**src/rtl/pht_access_scheduler.sv**
```systemverilog
// Pattern history table port scheduler.
// One single-ported table of 2-bit saturating counters is shared between
// fetch-stage lookups and execute-stage counter updates. Updates are queued
// in a small FIFO and applied as read-modify-write sequences. After reset the
// whole table is swept to weakly-not-taken before either side is served.
module pht_access_scheduler #(
    parameter int IDX_W     = 6,
    parameter int UPD_DEPTH = 4,
    parameter int PC_W      = 32
) (
    input  logic                         clk,
    input  logic                         rst,
    input  logic                         fetch_req,
    input  logic [PC_W-1:0]              fetch_pc,
    output logic                         fetch_ready,
    output logic                         fetch_valid,
    output logic                         fetch_taken,
    input  logic                         upd_valid,
    input  logic [PC_W-1:0]              upd_pc,
    input  logic                         upd_taken,
    output logic                         upd_ready,
    output logic                         pht_en,
    output logic                         pht_we,
    output logic [IDX_W-1:0]             pht_addr,
    output logic [1:0]                   pht_wdata,
    input  logic [1:0]                   pht_rdata,
    output logic                         busy,
    output logic [$clog2(UPD_DEPTH):0]   upd_count
);

    localparam int PTR_W = $clog2(UPD_DEPTH);
    localparam int CNT_W = PTR_W + 1;

    localparam logic [1:0] ST_INIT   = 2'd0;
    localparam logic [1:0] ST_RUN    = 2'd1;
    localparam logic [1:0] ST_UPD_RD = 2'd2;
    localparam logic [1:0] ST_UPD_WR = 2'd3;

    localparam logic [CNT_W-1:0] FULL_CNT  = CNT_W'(UPD_DEPTH);
    localparam logic [CNT_W-1:0] EMPTY_CNT = {CNT_W{1'b0}};
    localparam logic [IDX_W-1:0] LAST_IDX  = {IDX_W{1'b1}};

    // Next value of a 2-bit saturating counter given the resolved outcome.
    function automatic logic [1:0] ctr_next(input logic [1:0] ctr, input logic taken);
        logic [1:0] nxt;
        case ({taken, ctr})
            3'b1_00: nxt = 2'b01;
            3'b1_01: nxt = 2'b11;
            3'b1_10: nxt = 2'b11;
            3'b1_11: nxt = 2'b11;
            3'b0_00: nxt = 2'b00;
            3'b0_01: nxt = 2'b00;
            3'b0_10: nxt = 2'b01;
            3'b0_11: nxt = 2'b10;
            default: nxt = 2'b01;
        endcase
        return nxt;
    endfunction

    // Registered state
    logic [1:0]       state_q, state_d;
    logic [IDX_W-1:0] sweep_q, sweep_d;
    logic [PTR_W-1:0] head_q, head_d;
    logic [PTR_W-1:0] tail_q, tail_d;
    logic [CNT_W-1:0] count_q, count_d;
    logic [1:0]       new_q, new_d;
    logic             fetch_valid_q, fetch_valid_d;
    logic [IDX_W-1:0] fifo_idx_q [UPD_DEPTH];
    logic [IDX_W-1:0] fifo_idx_d [UPD_DEPTH];
    logic             fifo_tkn_q [UPD_DEPTH];
    logic             fifo_tkn_d [UPD_DEPTH];

    // Combinational helpers
    logic [IDX_W-1:0] fetch_idx_s;
    logic [IDX_W-1:0] upd_idx_s;
    logic [IDX_W-1:0] head_idx_s;
    logic             head_tkn_s;
    logic             full_s;
    logic             empty_s;
    logic             push_s;
    logic             pop_s;
    logic             en_s;
    logic             we_s;
    logic [IDX_W-1:0] addr_s;
    logic [1:0]       wdata_s;
    logic             fetch_ready_s;
    logic             unused_pc_bits_s;

    assign fetch_idx_s = fetch_pc[IDX_W+1:2];
    assign upd_idx_s   = upd_pc[IDX_W+1:2];
    assign head_idx_s  = fifo_idx_q[head_q];
    assign head_tkn_s  = fifo_tkn_q[head_q];
    assign full_s      = (count_q == FULL_CNT);
    assign empty_s     = (count_q == EMPTY_CNT);
    assign push_s      = upd_valid & ~full_s;

    // PC bits outside the table index do not influence the prediction.
    assign unused_pc_bits_s = ^{fetch_pc[PC_W-1:IDX_W+2], fetch_pc[1:0],
                                upd_pc[PC_W-1:IDX_W+2], upd_pc[1:0]};

    // Port control and sequencing: sweep, arbitrate, then read-modify-write.
    always_comb begin
        state_d       = state_q;
        sweep_d       = sweep_q;
        new_d         = new_q;
        fetch_valid_d = 1'b0;
        pop_s         = 1'b0;
        en_s          = 1'b0;
        we_s          = 1'b0;
        addr_s        = sweep_q;
        wdata_s       = 2'b00;
        fetch_ready_s = 1'b0;
        case (state_q)
            ST_INIT: begin
                en_s    = 1'b1;
                we_s    = 1'b1;
                addr_s  = sweep_q;
                wdata_s = 2'b01;
                sweep_d = sweep_q + IDX_W'(1);
                if (sweep_q == LAST_IDX) begin
                    state_d = ST_RUN;
                end else begin
                    state_d = ST_INIT;
                end
            end
            ST_RUN: begin
                if (full_s) begin
                    // A full queue bounds how long fetch may starve updates.
                    en_s    = 1'b1;
                    addr_s  = head_idx_s;
                    state_d = ST_UPD_RD;
                end else if (fetch_req) begin
                    fetch_ready_s = 1'b1;
                    en_s          = 1'b1;
                    addr_s        = fetch_idx_s;
                    fetch_valid_d = 1'b1;
                end else if (!empty_s) begin
                    en_s    = 1'b1;
                    addr_s  = head_idx_s;
                    state_d = ST_UPD_RD;
                end else begin
                    en_s = 1'b0;
                end
            end
            ST_UPD_RD: begin
                // Read data for the head entry arrives now; the port idles.
                new_d   = ctr_next(pht_rdata, head_tkn_s);
                state_d = ST_UPD_WR;
            end
            ST_UPD_WR: begin
                en_s    = 1'b1;
                we_s    = 1'b1;
                addr_s  = head_idx_s;
                wdata_s = new_q;
                pop_s   = 1'b1;
                state_d = ST_RUN;
            end
            default: begin
                state_d = ST_INIT;
            end
        endcase
    end

    // Update FIFO bookkeeping: storage, pointers and occupancy.
    always_comb begin
        fifo_idx_d = fifo_idx_q;
        fifo_tkn_d = fifo_tkn_q;
        tail_d     = tail_q;
        head_d     = head_q;
        if (push_s) begin
            fifo_idx_d[tail_q] = upd_idx_s;
            fifo_tkn_d[tail_q] = upd_taken;
            tail_d             = tail_q + PTR_W'(1);
        end else begin
            tail_d = tail_q;
        end
        if (pop_s) begin
            head_d = head_q + PTR_W'(1);
        end else begin
            head_d = head_q;
        end
        count_d = count_q + CNT_W'(push_s) - CNT_W'(pop_s);
    end

    // State registers; reset abandons any in-flight read-modify-write.
    always_ff @(posedge clk or posedge rst) begin
        if (rst) begin
            state_q       <= ST_INIT;
            sweep_q       <= {IDX_W{1'b0}};
            head_q        <= {PTR_W{1'b0}};
            tail_q        <= {PTR_W{1'b0}};
            count_q       <= {CNT_W{1'b0}};
            new_q         <= 2'b00;
            fetch_valid_q <= 1'b0;
            for (int i = 0; i < UPD_DEPTH; i++) begin
                fifo_idx_q[i] <= {IDX_W{1'b0}};
                fifo_tkn_q[i] <= 1'b0;
            end
        end else begin
            state_q       <= state_d;
            sweep_q       <= sweep_d;
            head_q        <= head_d;
            tail_q        <= tail_d;
            count_q       <= count_d;
            new_q         <= new_d;
            fetch_valid_q <= fetch_valid_d;
            fifo_idx_q    <= fifo_idx_d;
            fifo_tkn_q    <= fifo_tkn_d;
        end
    end

    // Port strobes are masked while reset is held so no access escapes.
    assign pht_en      = en_s & ~rst;
    assign pht_we      = we_s & ~rst;
    assign pht_addr    = addr_s;
    assign pht_wdata   = wdata_s;
    assign fetch_ready = fetch_ready_s & ~rst;
    assign fetch_valid = fetch_valid_q;
    assign fetch_taken = fetch_valid_q & pht_rdata[1];
    assign upd_ready   = ~full_s;
    assign busy        = (state_q == ST_INIT);
    assign upd_count   = count_q;

endmodule

```
**config.mk**
```make
export PLATFORM = asap7
export DESIGN_NAME = pht_access_scheduler
export DESIGN_NICKNAME = d
export VERILOG_FILES = /design/src/rtl/pht_access_scheduler.sv
export SDC_FILE = /design/constraint.sdc
export NUM_CORES = 1
export LEC_CHECK = 0
export ABC_AREA = 1
export CAP_MARGIN = 20
export CELL_PAD_IN_SITES_DETAIL_PLACEMENT = 1
export CELL_PAD_IN_SITES_GLOBAL_PLACEMENT = 1
export CORE_UTILIZATION = 55
export CORNER = TC
export CTS_BUF_LIST = BUFx8_ASAP7_75t_R
export CTS_CLUSTER_DIAMETER = 25
export DETAILED_ROUTE_END_ITERATION = 10
export DONT_BUFFER_PORTS = 1
export GPL_TIMING_DRIVEN = 0
export PLACE_DENSITY = 0.95
export SLEW_MARGIN = 20
export SYNTH_ARGS = -nofsm -noshare
export SYNTH_HDL_FRONTEND = slang
export SYNTH_SLANG_ARGS = --single-unit
export TNS_END_PERCENT = 5
```
**constraint.sdc**
```tcl
# times in ps, capacitances in fF
create_clock -name clk -period 640 [get_ports clk]
set_clock_uncertainty 5 [all_clocks]
set_input_delay 64 -clock clk [delete_from_list [all_inputs] [get_ports clk]]
set_output_delay 64 -clock clk [all_outputs]
set_load 2 [all_outputs]
```
**asap7_excerpts/config.mk**
```make
# Some lines of asap7/config.mk
# The design's config.mk overrides what is set with ?=.
export DONT_USE_CELLS          = *x1p*_ASAP7* *xp*_ASAP7*
export DONT_USE_CELLS          += SDF* ICG*
export PLACE_DENSITY ?= 0.60
export MIN_ROUTING_LAYER       ?= M2
export MIN_CLK_ROUTING_LAYER   ?= M4
export MAX_ROUTING_LAYER       ?= M7
```
**asap7_excerpts/tech.lef**
```lef
# Some lines of asap7/lef/asap7_tech_1x_201209.lef
LAYER M2
  TYPE ROUTING ;
  DIRECTION HORIZONTAL ;
  WIDTH 0.018 ;
  PITCH 0.045 0.036 ;
END M2
LAYER M3
  TYPE ROUTING ;
  DIRECTION VERTICAL ;
  PITCH 0.036 ;
  WIDTH 0.018 ;
END M3
LAYER M4
  TYPE ROUTING ;
  DIRECTION HORIZONTAL ;
  PITCH 0.048 ;
  WIDTH 0.024 ;
END M4
LAYER M5
  TYPE ROUTING ;
  DIRECTION VERTICAL ;
  PITCH 0.048 ;
  WIDTH 0.024 ;
END M5
LAYER M6
  TYPE ROUTING ;
  DIRECTION HORIZONTAL ;
  PITCH 0.064 ;
  WIDTH 0.032 ;
END M6
LAYER M7
  TYPE ROUTING ;
  DIRECTION VERTICAL ;
  PITCH 0.064 ;
  WIDTH 0.032 ;
  TYPE ROUTING ;
  DIRECTION VERTICAL ;
END M7
# Some lines of asap7/lef/asap7sc7p5t_28_R_1x_220121a.lef
SITE asap7sc7p5t
  CLASS CORE ;
  SIZE 0.054 BY 0.270 ;
END asap7sc7p5t
```
**asap7_excerpts/setRC.tcl**
```tcl
# Some lines of asap7/setRC.tcl
# Resistance in kohm and capacitance in fF, per um of wire. Final timing uses extracted values instead.
set_layer_rc -layer M2 -resistance 4.62311E-02 -capacitance 1.84542E-01
set_layer_rc -layer M3 -resistance 3.63251E-02 -capacitance 1.53955E-01
set_layer_rc -layer M4 -resistance 2.03083E-02 -capacitance 1.89434E-01
set_layer_rc -layer M5 -resistance 1.93005E-02 -capacitance 1.71593E-01
set_layer_rc -layer M6 -resistance 1.18619E-02 -capacitance 1.76146E-01
set_layer_rc -layer M7 -resistance 1.25311E-02 -capacitance 1.47030E-01
set_wire_rc -signal -resistance 3.23151E-02 -capacitance 1.73323E-01
set_wire_rc -clock -resistance 5.13971E-02 -capacitance 1.44549E-01
```
**asap7_excerpts/cells.lib**
```liberty
/* Parts of the Liberty data used for synthesis and timing (excerpt, values as in the source). It
   holds, for a selection of cell families, the type with the most total area after synthesis. It
   also covers part of the worst setup path after synthesis. Some of that path's arcs have their
   delay table, with only the index points near the path's slews and loads. Where several tables fit
   an arc's edges, the slowest sets its delay; tables that set no delay on this path are left out.
   Further tables are examples, with their first few index points only. Units and nominal
   conditions, the same in each file, are given once. Everything else is left out. */
/* asap7/lib/NLDM/asap7sc7p5t_INVBUF_RVT_TT_nldm_220122.lib.gz */
library (asap7sc7p5t_INVBUF_RVT_TT_nldm_211120) {
  delay_model : table_lookup;
  capacitive_load_unit (1,ff);
  leakage_power_unit : "1pW";
  time_unit : "1ps";
  voltage_unit : "1V";
  nom_temperature : 25;
  nom_voltage : 0.7;
  operating_conditions (PVT_0P7V_25C) {
    process : 1;
    temperature : 25;
    voltage : 0.7;
  }
  lu_table_template (delay_template_7x7_x1) {
    variable_1 : input_net_transition;
    variable_2 : total_output_net_capacitance;
  }
  cell (BUFx6f_ASAP7_75t_R) {
    area : 0.1458;
    pin (Y) {
      direction : output;
      function : "A";
      timing () {
        related_pin : "A";
        timing_sense : positive_unate;
        timing_type : combinational;
        cell_fall (delay_template_7x7_x1) {
          index_1 ("20, 40, 80");
          index_2 ("5.76, 11.52");
          values ( \
            "23.4789, 27.2467", \
            "29.6023, 33.501", \
            "38.1133, 42.1747" \
          );
        }
      }
    }
    pin (A) {
      direction : input;
      capacitance : 1.20287;
    }
  }
  cell (INVx1_ASAP7_75t_R) {
    area : 0.04374;
    pin (Y) {
      direction : output;
      function : "!A";
      timing () {
        related_pin : "A";
        timing_sense : negative_unate;
        timing_type : combinational;
        cell_rise (delay_template_7x7_x1) {
          index_1 ("20, 40");
          index_2 ("0.72, 1.44");
          values ( \
            "11.5932, 15.2686", \
            "15.6899, 20.6986" \
          );
        }
      }
    }
    pin (A) {
      direction : input;
      capacitance : 0.619928;
    }
  }
}
/* asap7/lib/NLDM/asap7sc7p5t_OA_RVT_TT_nldm_211120.lib.gz */
library (asap7sc7p5t_OA_RVT_TT_nldm_211120) {
  power_lut_template (power_template_7x7_x1) {
    variable_1 : input_transition_time;
    variable_2 : total_output_net_capacitance;
  }
  cell (OAI21x1_ASAP7_75t_R) {
    area : 0.11664;
    leakage_power () {
      value : 140.085;
    }
    pin (Y) {
      direction : output;
      function : "(!A1 * !A2) + (!B)";
      internal_power () {
        related_pin : "B";
        when : "(!A1 * A2)";
        rise_power (power_template_7x7_x1) {
          index_1 ("5, 10");
          index_2 ("0.72, 1.44");
          values ( \
            "0.340016, 0.343668", \
            "0.330112, 0.336726" \
          );
        }
      }
    }
    pin (A1) {
      direction : input;
      capacitance : 1.1124;
    }
    pin (A2) {
      direction : input;
      capacitance : 0.952497;
    }
    pin (B) {
      direction : input;
      capacitance : 1.25069;
    }
  }
}
/* asap7/lib/NLDM/asap7sc7p5t_SEQ_RVT_TT_nldm_220123.lib */
library (asap7sc7p5t_SEQ_RVT_TT_nldm_220123) {
  power_lut_template (passive_power_template_7x1) {
    variable_1 : input_transition_time;
  }
  cell (DFFASRHQNx1_ASAP7_75t_R) {
    area : 0.37908;
    leakage_power () {
      value : 288.555;
    }
    pin (QN) {
      direction : output;
      function : "IQN";
    }
    pin (CLK) {
      direction : input;
      capacitance : 0.462899;
      internal_power () {
        when : "(!D * !RESETN * !SETN * !QN)";
        rise_power (passive_power_template_7x1) {
          index_1 ("5, 10, 20");
          values ( \
            "0.267014, 0.264108, 0.259228" \
          );
        }
      }
    }
    pin (D) {
      direction : input;
      capacitance : 0.561679;
    }
    pin (RESETN) {
      direction : input;
      capacitance : 0.73979;
    }
    pin (SETN) {
      direction : input;
      capacitance : 1.07945;
    }
    ff (IQN,IQNN) {
      clear : "!SETN";
      clocked_on : "CLK";
      next_state : "!D";
      preset : "!RESETN";
    }
  }
}
/* asap7/lib/NLDM/asap7sc7p5t_SIMPLE_RVT_TT_nldm_211120.lib.gz */
library (asap7sc7p5t_SIMPLE_RVT_TT_nldm_211120) {
  lu_table_template (delay_template_7x7_x1) {
    variable_1 : input_net_transition;
    variable_2 : total_output_net_capacitance;
  }
  cell (FAx1_ASAP7_75t_R) {
    area : 0.20412;
    pin (CON) {
      direction : output;
      function : "(!A * !B) + (!A * !CI) + (!B * !CI)";
      timing () {
        related_pin : "CI";
        timing_sense : negative_unate;
        timing_type : combinational;
        when : "(!A * B)";
        cell_rise (delay_template_7x7_x1) {
          index_1 ("20, 40, 80");
          index_2 ("0.72, 1.44, 2.88");
          values ( \
            "23.0903, 28.9828, 40.3977", \
            "29.4827, 35.5839, 47.0042", \
            "38.4409, 46.6601, 60.2238" \
          );
        }
      }
    }
    pin (SN) {
      direction : output;
      function : "(A * B * !CI) + (A * !B * CI) + (!A * B * CI) + (!A * !B * !CI)";
    }
    pin (A) {
      direction : input;
      capacitance : 1.82696;
    }
    pin (B) {
      direction : input;
      capacitance : 1.99671;
    }
    pin (CI) {
      direction : input;
      capacitance : 1.49446;
    }
  }
  cell (NAND2x2_ASAP7_75t_R) {
    area : 0.1458;
    pin (Y) {
      direction : output;
      function : "(!A) + (!B)";
      timing () {
        related_pin : "B";
        timing_sense : negative_unate;
        timing_type : combinational;
        cell_fall (delay_template_7x7_x1) {
          index_1 ("20, 40");
          index_2 ("1.44, 2.88, 5.76");
          values ( \
            "10.3667, 13.2746, 17.8812", \
            "13.0418, 17.0663, 23.338" \
          );
        }
      }
    }
    pin (A) {
      direction : input;
      capacitance : 1.92205;
    }
    pin (B) {
      direction : input;
      capacitance : 2.03952;
    }
  }
  cell (NOR2x1_ASAP7_75t_R) {
    area : 0.08748;
    leakage_power () {
      value : 82.0628;
    }
    pin (Y) {
      direction : output;
      function : "(!A * !B)";
      timing () {
        related_pin : "B";
        timing_sense : negative_unate;
        timing_type : combinational;
        cell_fall (delay_template_7x7_x1) {
          index_1 ("10, 20");
          index_2 ("0.72, 1.44, 2.88");
          values ( \
            "9.06089, 11.5417, 16.4448", \
            "11.6821, 14.8341, 19.867" \
          );
        }
      }
    }
    pin (A) {
      direction : input;
      capacitance : 1.00136;
    }
    pin (B) {
      direction : input;
      capacitance : 1.01718;
    }
  }
  cell (XOR2x2_ASAP7_75t_R) {
    area : 0.16038;
    pin (Y) {
      direction : output;
      function : "(A * !B) + (!A * B)";
      timing () {
        related_pin : "A";
        timing_sense : negative_unate;
        timing_type : combinational;
        when : "B";
        cell_rise (delay_template_7x7_x1) {
          index_1 ("10, 20");
          index_2 ("1.44, 2.88");
          values ( \
            "33.7981, 37.603", \
            "37.0541, 40.8184" \
          );
        }
      }
    }
    pin (A) {
      direction : input;
      capacitance : 0.920837;
    }
    pin (B) {
      direction : input;
      capacitance : 0.972031;
    }
  }
}
```
# Yosys cells after proc, flatten, opt, wreduce, memory -nomap -nowiden
# Memories as Yosys holds them, arrays and structs flattened. A register that Yosys moved wholly into a read port is not among the register bits.
# Cells that the tools add are included.
dict set report totals {
  reg_bits 44
  romBits 16
  mem_count 1
  input_bits 71
}
# name depth word_bits rd rd_clocked_by_memory_dff wr line_no
set memory_table {}
lappend memory_table {{(name not given)} 8 2 1 1 0 46} ;# case ({taken, ctr})
dict set report op_classes {
  eq_ne 7
  n_mux 31
  reduce_logical 5
  add_sub_neg 5
  magnitude_cmp 3
  bitwise 9
}
# operator n
set ops {}
lappend ops {{$mux 6} 6}
lappend ops {{$bwmux 24} 1}
lappend ops {{$bmux 6 s2} 1}
lappend ops {{$demux 6 s2} 1}
lappend ops {{$mux 1} 12}
lappend ops {{$pmux 6 s2} 1}
lappend ops {{$pmux 2 s4} 1}
lappend ops {{$add 6x1->6 const B} 1}
lappend ops {{$eq 6x6->1 const B} 1}
lappend ops {{$ge 3x3->1 const B} 2}
lappend ops {{$mux 2} 3}
lappend ops {{$ne 3x3->1 const B} 2}
lappend ops {{$not 2->3} 2}
lappend ops {{$and 1x1->1} 5}
lappend ops {{$add 2x1->2 const B} 2}
lappend ops {{$bwmux 4} 1}
lappend ops {{$eq 2x2->1 const B} 2}
lappend ops {{$pmux 2 s2} 1}
lappend ops {{$add 3x1->3} 1}
lappend ops {{$eq 3x3->1 const B} 1}
lappend ops {{$logic_not 3->1} 1}
lappend ops {{$lt 3x1->1 const B} 1}
lappend ops {{$sub 3x1->3} 1}
lappend ops {{$bmux 1 s2} 1}
lappend ops {{other kinds (8)} 9}

# Logic depth before layout (Yosys ltp)
dict set report logic_depth {
  ltp_word 8
  mapped_depth 9
  ltp_nobuf 7
}

# Least setup slack after synthesis
# No wires, ideal clock.
dict set report synth_path {
  path_type {register -> register}
  startpoint {reg count_q[1], in the netlist upd_count[1]}
  endpoint {reg count_q[1], in the netlist upd_count[1]}
  slack_ps 317.5
  setup_time_ps 23.2
  arrival_time_ps 294.4
  stages_incl_launch_ff 9
  n_path_buf 1
  path_cell_list {DFFASRHQNx1 > AND2x4 > NAND2x2 > NAND2x2 > BUFx6f > XOR2x2 > NOR2x1 > FAx1 > INVx1}
}
dict set report synth_via {
  elab_chain_cells 5
}
# item line_no
set synth_lines {}
lappend synth_lines {{start: declaration} 65} ;# logic [CNT_W-1:0] count_q, count_d;
lappend synth_lines {{start signal: assignment} 192} ;# count_q <= {CNT_W{1'b0}};
lappend synth_lines {{start signal: assignment} 204} ;# count_q <= count_d;
lappend synth_lines {{$eq 3x3->1} 93} ;# assign full_s = (count_q == FULL_CNT);
lappend synth_lines {{$not 1->1} -}
lappend synth_lines {{via upd_ready} 21} ;# output logic upd_ready,
lappend synth_lines {{$and 1x1->1} 95} ;# assign push_s = upd_valid & ~full_s;
lappend synth_lines {{$add 3x1->3} 182} ;# count_d = count_q + CNT_W'(push_s) - CNT_W'(pop_s);
lappend synth_lines {{$sub 3x1->3} 182}
lappend synth_lines {{via count_d[1]} 65}
# The timed path passes the listed nets, and every way through them passes these cells.
# A chain may end at the register's enable or synchronous reset.

# Worst setup path after layout
dict set report layout_path {
  startpoint {reg count_q[1], in the netlist upd_count[1]}
  endpoint {out pht_addr[5]}
}
dict set report layout_via {
  elab_chain_cells 5
  elab_cells_between_ends 6
}
# item line_no
set layout_lines {}
lappend layout_lines {{$logic_not 3->1} 94} ;# assign empty_s = (count_q == EMPTY_CNT);
lappend layout_lines {{$mux 6} 137} ;# end else if (!empty_s) begin
lappend layout_lines {{$mux 6} 132} ;# end else if (fetch_req) begin
lappend layout_lines {{$mux 6 *} 127} ;# if (full_s) begin
lappend layout_lines {{$pmux 6 s2 *} 113} ;# case (state_q)
lappend layout_lines {{end: declaration} 24} ;# output logic [IDX_W-1:0] pht_addr,
# Every way passes the cells marked *; elsewhere a longest branch is shown, timed or not.

# The excerpt's cells in the synthesized netlist
# lib_cell n area_um2
set synth_cells_by_type {}
lappend synth_cells_by_type {DFFASRHQNx1 46 17.438}
lappend synth_cells_by_type {OAI21x1 58 6.765}
lappend synth_cells_by_type {NOR2x1 53 4.636}
lappend synth_cells_by_type {INVx1 54 2.362}
lappend synth_cells_by_type {XOR2x2 11 1.764}
lappend synth_cells_by_type {BUFx6f 4 0.583}
lappend synth_cells_by_type {NAND2x2 2 0.292}
lappend synth_cells_by_type {FAx1 1 0.204}
lappend synth_cells_by_type {{other types (22)} 117 12.699}
lappend synth_cells_by_type {{all cells} 346 46.743}

# Slew, load and delay along the worst setup path after synthesis
# No wires, ideal clock.
dict set report synth_launch {
  path_type {register -> register}
  launch_clock_arrival_ps 0.0
}
# lib_cell arc edge_in_out in_slew_ps fanout load_cap_fF arc_delay_ps
set synth_arcs {}
lappend synth_arcs {DFFASRHQNx1 {CLK -> QN} {rise -> fall} 0.0 6 5.92 79.5}
lappend synth_arcs {AND2x4 {A -> Y} {fall -> fall} 57.4 2 3.03 35.8}
lappend synth_arcs {NAND2x2 {B -> Y} {fall -> rise} 11.7 5 7.27 22.8}
lappend synth_arcs {NAND2x2 {B -> Y} {rise -> fall} 38.7 4 4.46 20.2}
lappend synth_arcs {BUFx6f {A -> Y} {fall -> fall} 24.1 10 9.50 27.2}
lappend synth_arcs {XOR2x2 {A -> Y} {fall -> rise} 15.7 2 1.86 36.8}
lappend synth_arcs {NOR2x1 {B -> Y} {rise -> fall} 15.7 1 1.49 13.6}
lappend synth_arcs {FAx1 {CI -> CON} {fall -> rise} 26.2 1 0.97 27.2}
lappend synth_arcs {FAx1 {CON -> SN} {rise -> fall} 45.0 1 0.62 18.3}
lappend synth_arcs {INVx1 {A -> Y} {fall -> rise} 32.2 1 0.56 13.1}
dict set report synth_path_end {
  arrival_time_ps 294.4
  required_ps 611.8
  slack_ps 317.5
}

==> impl_metrics.toml <==
[floorplan]
floorplan.io_pins = 89
die-area_um2 = 126
fp.dieH_um = 11.2
horiz_die_dim_um = 11.2
fp.coreArea_um2 = 81.8
rows = 33
starting_density = 0.571

[power]
total_power_uw = 605
worst_ir_drop_vdd_mv = 2.65
cellPowerDensity_nw_per_um2 = 11600
p_comb_frac = 0.597
total_leakage_power_nw = 30.9
clockPowerShare = 0.101
power_internal_uw = 306
power.sequential.fraction = 0.302
p_sw_uw = 299
sw_frac_of_total = 0.494

[sta]
grt_setup_unrepaired = "no"
maxSlewHeadroom = 0.631
hold_violations = 0
worst_pin_slew_ps = 118
final-setup-viol-count = 0
min_setup_slack_post_route_ps = 239
final_critical_path_required_period_ps = 401
maxSlewViolCount = 0
setup_total_negative_slack_ps = 0
maxClockFrequency_mhz = 2500
final.period_utilization = 0.626

[finish]
flip_flop_and_latch_area_um2 = 17.4
multiInputGateArea_um2 = 25.4
final_cell_area_um2 = 52.4
layout.cells.most_common = "OAI21x1_ASAP7_75t_R"
syn_to_final_growth_pct = 12.0
mostFrequentLayoutCells = "58 x OAI21x1_ASAP7_75t_R, 54 x INVx1_ASAP7_75t_R, 53 x NOR2x1_ASAP7_75t_R, 46 x DFFASRHQNx1_ASAP7_75t_R, 46 x TIEHIx1_ASAP7_75t_R"
n_antenna_cell = 0
n_fill_cell = 627
layout.nets = 473
drive_gt1_frac = 0.124

[logic_synthesis]
synth_largest_type_area_fraction = 0.373
yosys.area.top_type = "DFFASRHQNx1_ASAP7_75t_R"
synth.yosys.seq_area_share = 0.373
ys_types = 30
synth_warnings = 1
flops_latches_synth = 46
synth.cell_area_um2 = 46.7
syn_avg_cell_area_um2 = 0.135
ys_top_cells_by_area = "DFFASRHQNx1_ASAP7_75t_R 37%, OAI21x1_ASAP7_75t_R 14%, NOR2x1_ASAP7_75t_R 9.9%"
synth_cells = 346

[global_routing]
total_congestion_overflow_after_global_routing = 0
grt_total_usage = 0.0978
grt_pass1_vias = 3122
wire_length_of_the_first_global_routing_pass_mm = 1.54
grt_start_max_net_pins = 20

[critical_path]
reg2regPathDepth = 8
critical_path.reg2reg.startpoint = "upd_count[1]"
crit_fanout = 10
criticalPathCategory = "register to primary output"
reg2reg_slack_ps = 301
crit_path_end = "pht_addr[5]"
worst-endpoint-arrival_ps = 332
worstReg2RegEnd = "upd_count[1]"
timing.critical_path.from = "upd_count[1]"
worst_setup_path_end_kind = "primary output"
cp.required_ps = 571
worstSetupStartpointType = "register"

[outcome]
run_status = "completed"

[routing]
via_count = 3037
wl_per_cell_um = 2.00
drt_pass1_iterations = 3
drcViolationCount = 0
detail_route.wirelength_um = 934
antenna_violating_nets_left = 0
routed_via_density = 6.49
drt_iter0_drc = 49

[clock_tree]
numCtsBuffers = 5
clkSinkCount = 46
worst_skew_pair.late_latency_ps = 49
postCtsSetupRepairBufs = 0
tritoncts_clock_tree = "built"
clock_path_buffers = 2
root_buffer = "BUFx8_ASAP7_75t_R"
clk_pin_slew_ps = 19
cts.repair.resized = 0
cts_htree_levels = 2

[placement]
gp_routability_congestion = 0.537
post_dp_cell_area_um2 = 51.1
hpwlAfterDp_um = 743
placement.setup.worst_slack_ps = 297
portBuffers = 0

[worst_hold_path]
hold_start = "upd_pc[7]"
holdCritPathClass = "input pin to register"

[flow_run]
max-cap-violations = 0
per-stage QoR:
| stage | hold WS [ps] | instances | utilization |
|---|---|---|---|
| 2_1_floorplan | 54.5 | 391 | - |
| 3_3_place_gp | 62.2 | 457 | 0.619 |
| 3_5_place_dp | 55.2 | 459 | 0.625 |
| 4_1_cts | 0.915 | 467 | 0.639 |
| 5_1_grt | 14.7 | 468 | 0.640 |
| 6_report | 15.0 | 468 | 0.640 |
power groups by stage:
| stage | logic, mW | clock network, mW | registers (mW) |
|---|---|---|---|
| finish | 0.361 | 0.0611 | 0.183 |
| CTS | 0.362 | 0.0610 | 0.183 |
| detailed placement | 0.361 | 0 | 0.185 |
| global route | 0.380 | 0.0640 | 0.186 |
| global placement | 0.351 | 0 | 0.184 |
| floorplan | 0.323 | 0 | 0.179 |
cell families after synthesis:
group | count (synthesis) | share of synthesized area
other | 1 | 0.000936
DFF | 46 | 0.373
AOI/OAI and AO/OA | 87 | 0.213
xor gates and xnor gates | 12 | 0.0412
adders and majority gates | 1 | 0.00437
buffers and inverters | 70 | 0.0833
and+or+nand+nor | 129 | 0.284
sequential cells by signal, indices dropped and copies added (netlist names):
register and cells:
sweep_q 6, head_q 2, fetch_valid 1, fifo_tkn_q 4, new_q 2, fifo_idx_q 24, state_q 2, upd_count 3
tail_q 2
metal layers:
layer / share of wire / track usage / wire, um
M2: 0.35 / 0.206 / 330
M3: 0.54 / 0.219 / 508
M4: 0.066 / 0.0226 / 62
M5: 0.034 / 0.0251 / 32
M6: 0 / 0 / 0
M7: 0 / 0 / 0
cells in the mapped netlist:
| master | instances |
|---|---|
| XOR2x2_ASAP7_75t_R | 11 |
| NAND2x1_ASAP7_75t_R | 37 |
| DFFASRHQNx1_ASAP7_75t_R | 46 |
| NOR3x1_ASAP7_75t_R | 6 |
| AO21x1_ASAP7_75t_R | 11 |
| OAI21x1_ASAP7_75t_R | 58 |
| XNOR2x2_ASAP7_75t_R | 1 |
| OA21x2_ASAP7_75t_R | 1 |
| NAND3x1_ASAP7_75t_R | 18 |
| BUFx2_ASAP7_75t_R | 4 |
| BUFx3_ASAP7_75t_R | 3 |
| AOI21x1_ASAP7_75t_R | 13 |
| INVx4_ASAP7_75t_R | 2 |
| AND4x1_ASAP7_75t_R | 1 |
| OAI22x1_ASAP7_75t_R | 1 |
| AND2x4_ASAP7_75t_R | 1 |
| INVx2_ASAP7_75t_R | 2 |
| NOR2x1_ASAP7_75t_R | 53 |
| TIEHIx1_ASAP7_75t_R | 1 |
| AOI22x1_ASAP7_75t_R | 2 |
| FAx1_ASAP7_75t_R | 1 |
| OR3x1_ASAP7_75t_R | 2 |
| AND3x1_ASAP7_75t_R | 2 |
| BUFx4_ASAP7_75t_R | 1 |
| NAND2x2_ASAP7_75t_R | 2 |
| NOR2x2_ASAP7_75t_R | 1 |
| AOI211x1_ASAP7_75t_R | 1 |
| BUFx6f_ASAP7_75t_R | 4 |
| INVx1_ASAP7_75t_R | 54 |
| AND2x2_ASAP7_75t_R | 6 |
timing repair:
action,CTS,global route
setup endpoints to repair,0,0
hold endpoints to repair,0,4
hold buffers,0,1
worst max-delay path, cell delays in order (launching register included):
cell                     delay, ps
DFFASRHQNx1_ASAP7_75t_R         87
AND2x4_ASAP7_75t_R              37
NAND2x1_ASAP7_75t_R             54
NOR2x1_ASAP7_75t_R              56
OAI21x1_ASAP7_75t_R             29
NAND2x1_ASAP7_75t_R             18
worst min-delay path by stage:
stage,to,slack (ps),cells past startpoint
floorplan,new_q[0],55,1
detailed placement,state_q[0],55,1
CTS,state_q[0],0.9,1
global route,fifo_idx_q[1],15,2
global placement,new_q[0],62,1
finish,fifo_idx_q[5],15,2
area by class of cell:
type | instances | area share
clock inverter | 2 | 0.00195
sequential | 46 | 0.333
clock buffer | 6 | 0.0200
tap | 66 | 0.0367
multi-input combinational | 229 | 0.484
timing repair buffer | 3 | 0.0109
inverter | 58 | 0.0509
tie | 46 | 0.0384
buffer | 12 | 0.0237
Note: power is estimated with default switching activity, not from simulation.
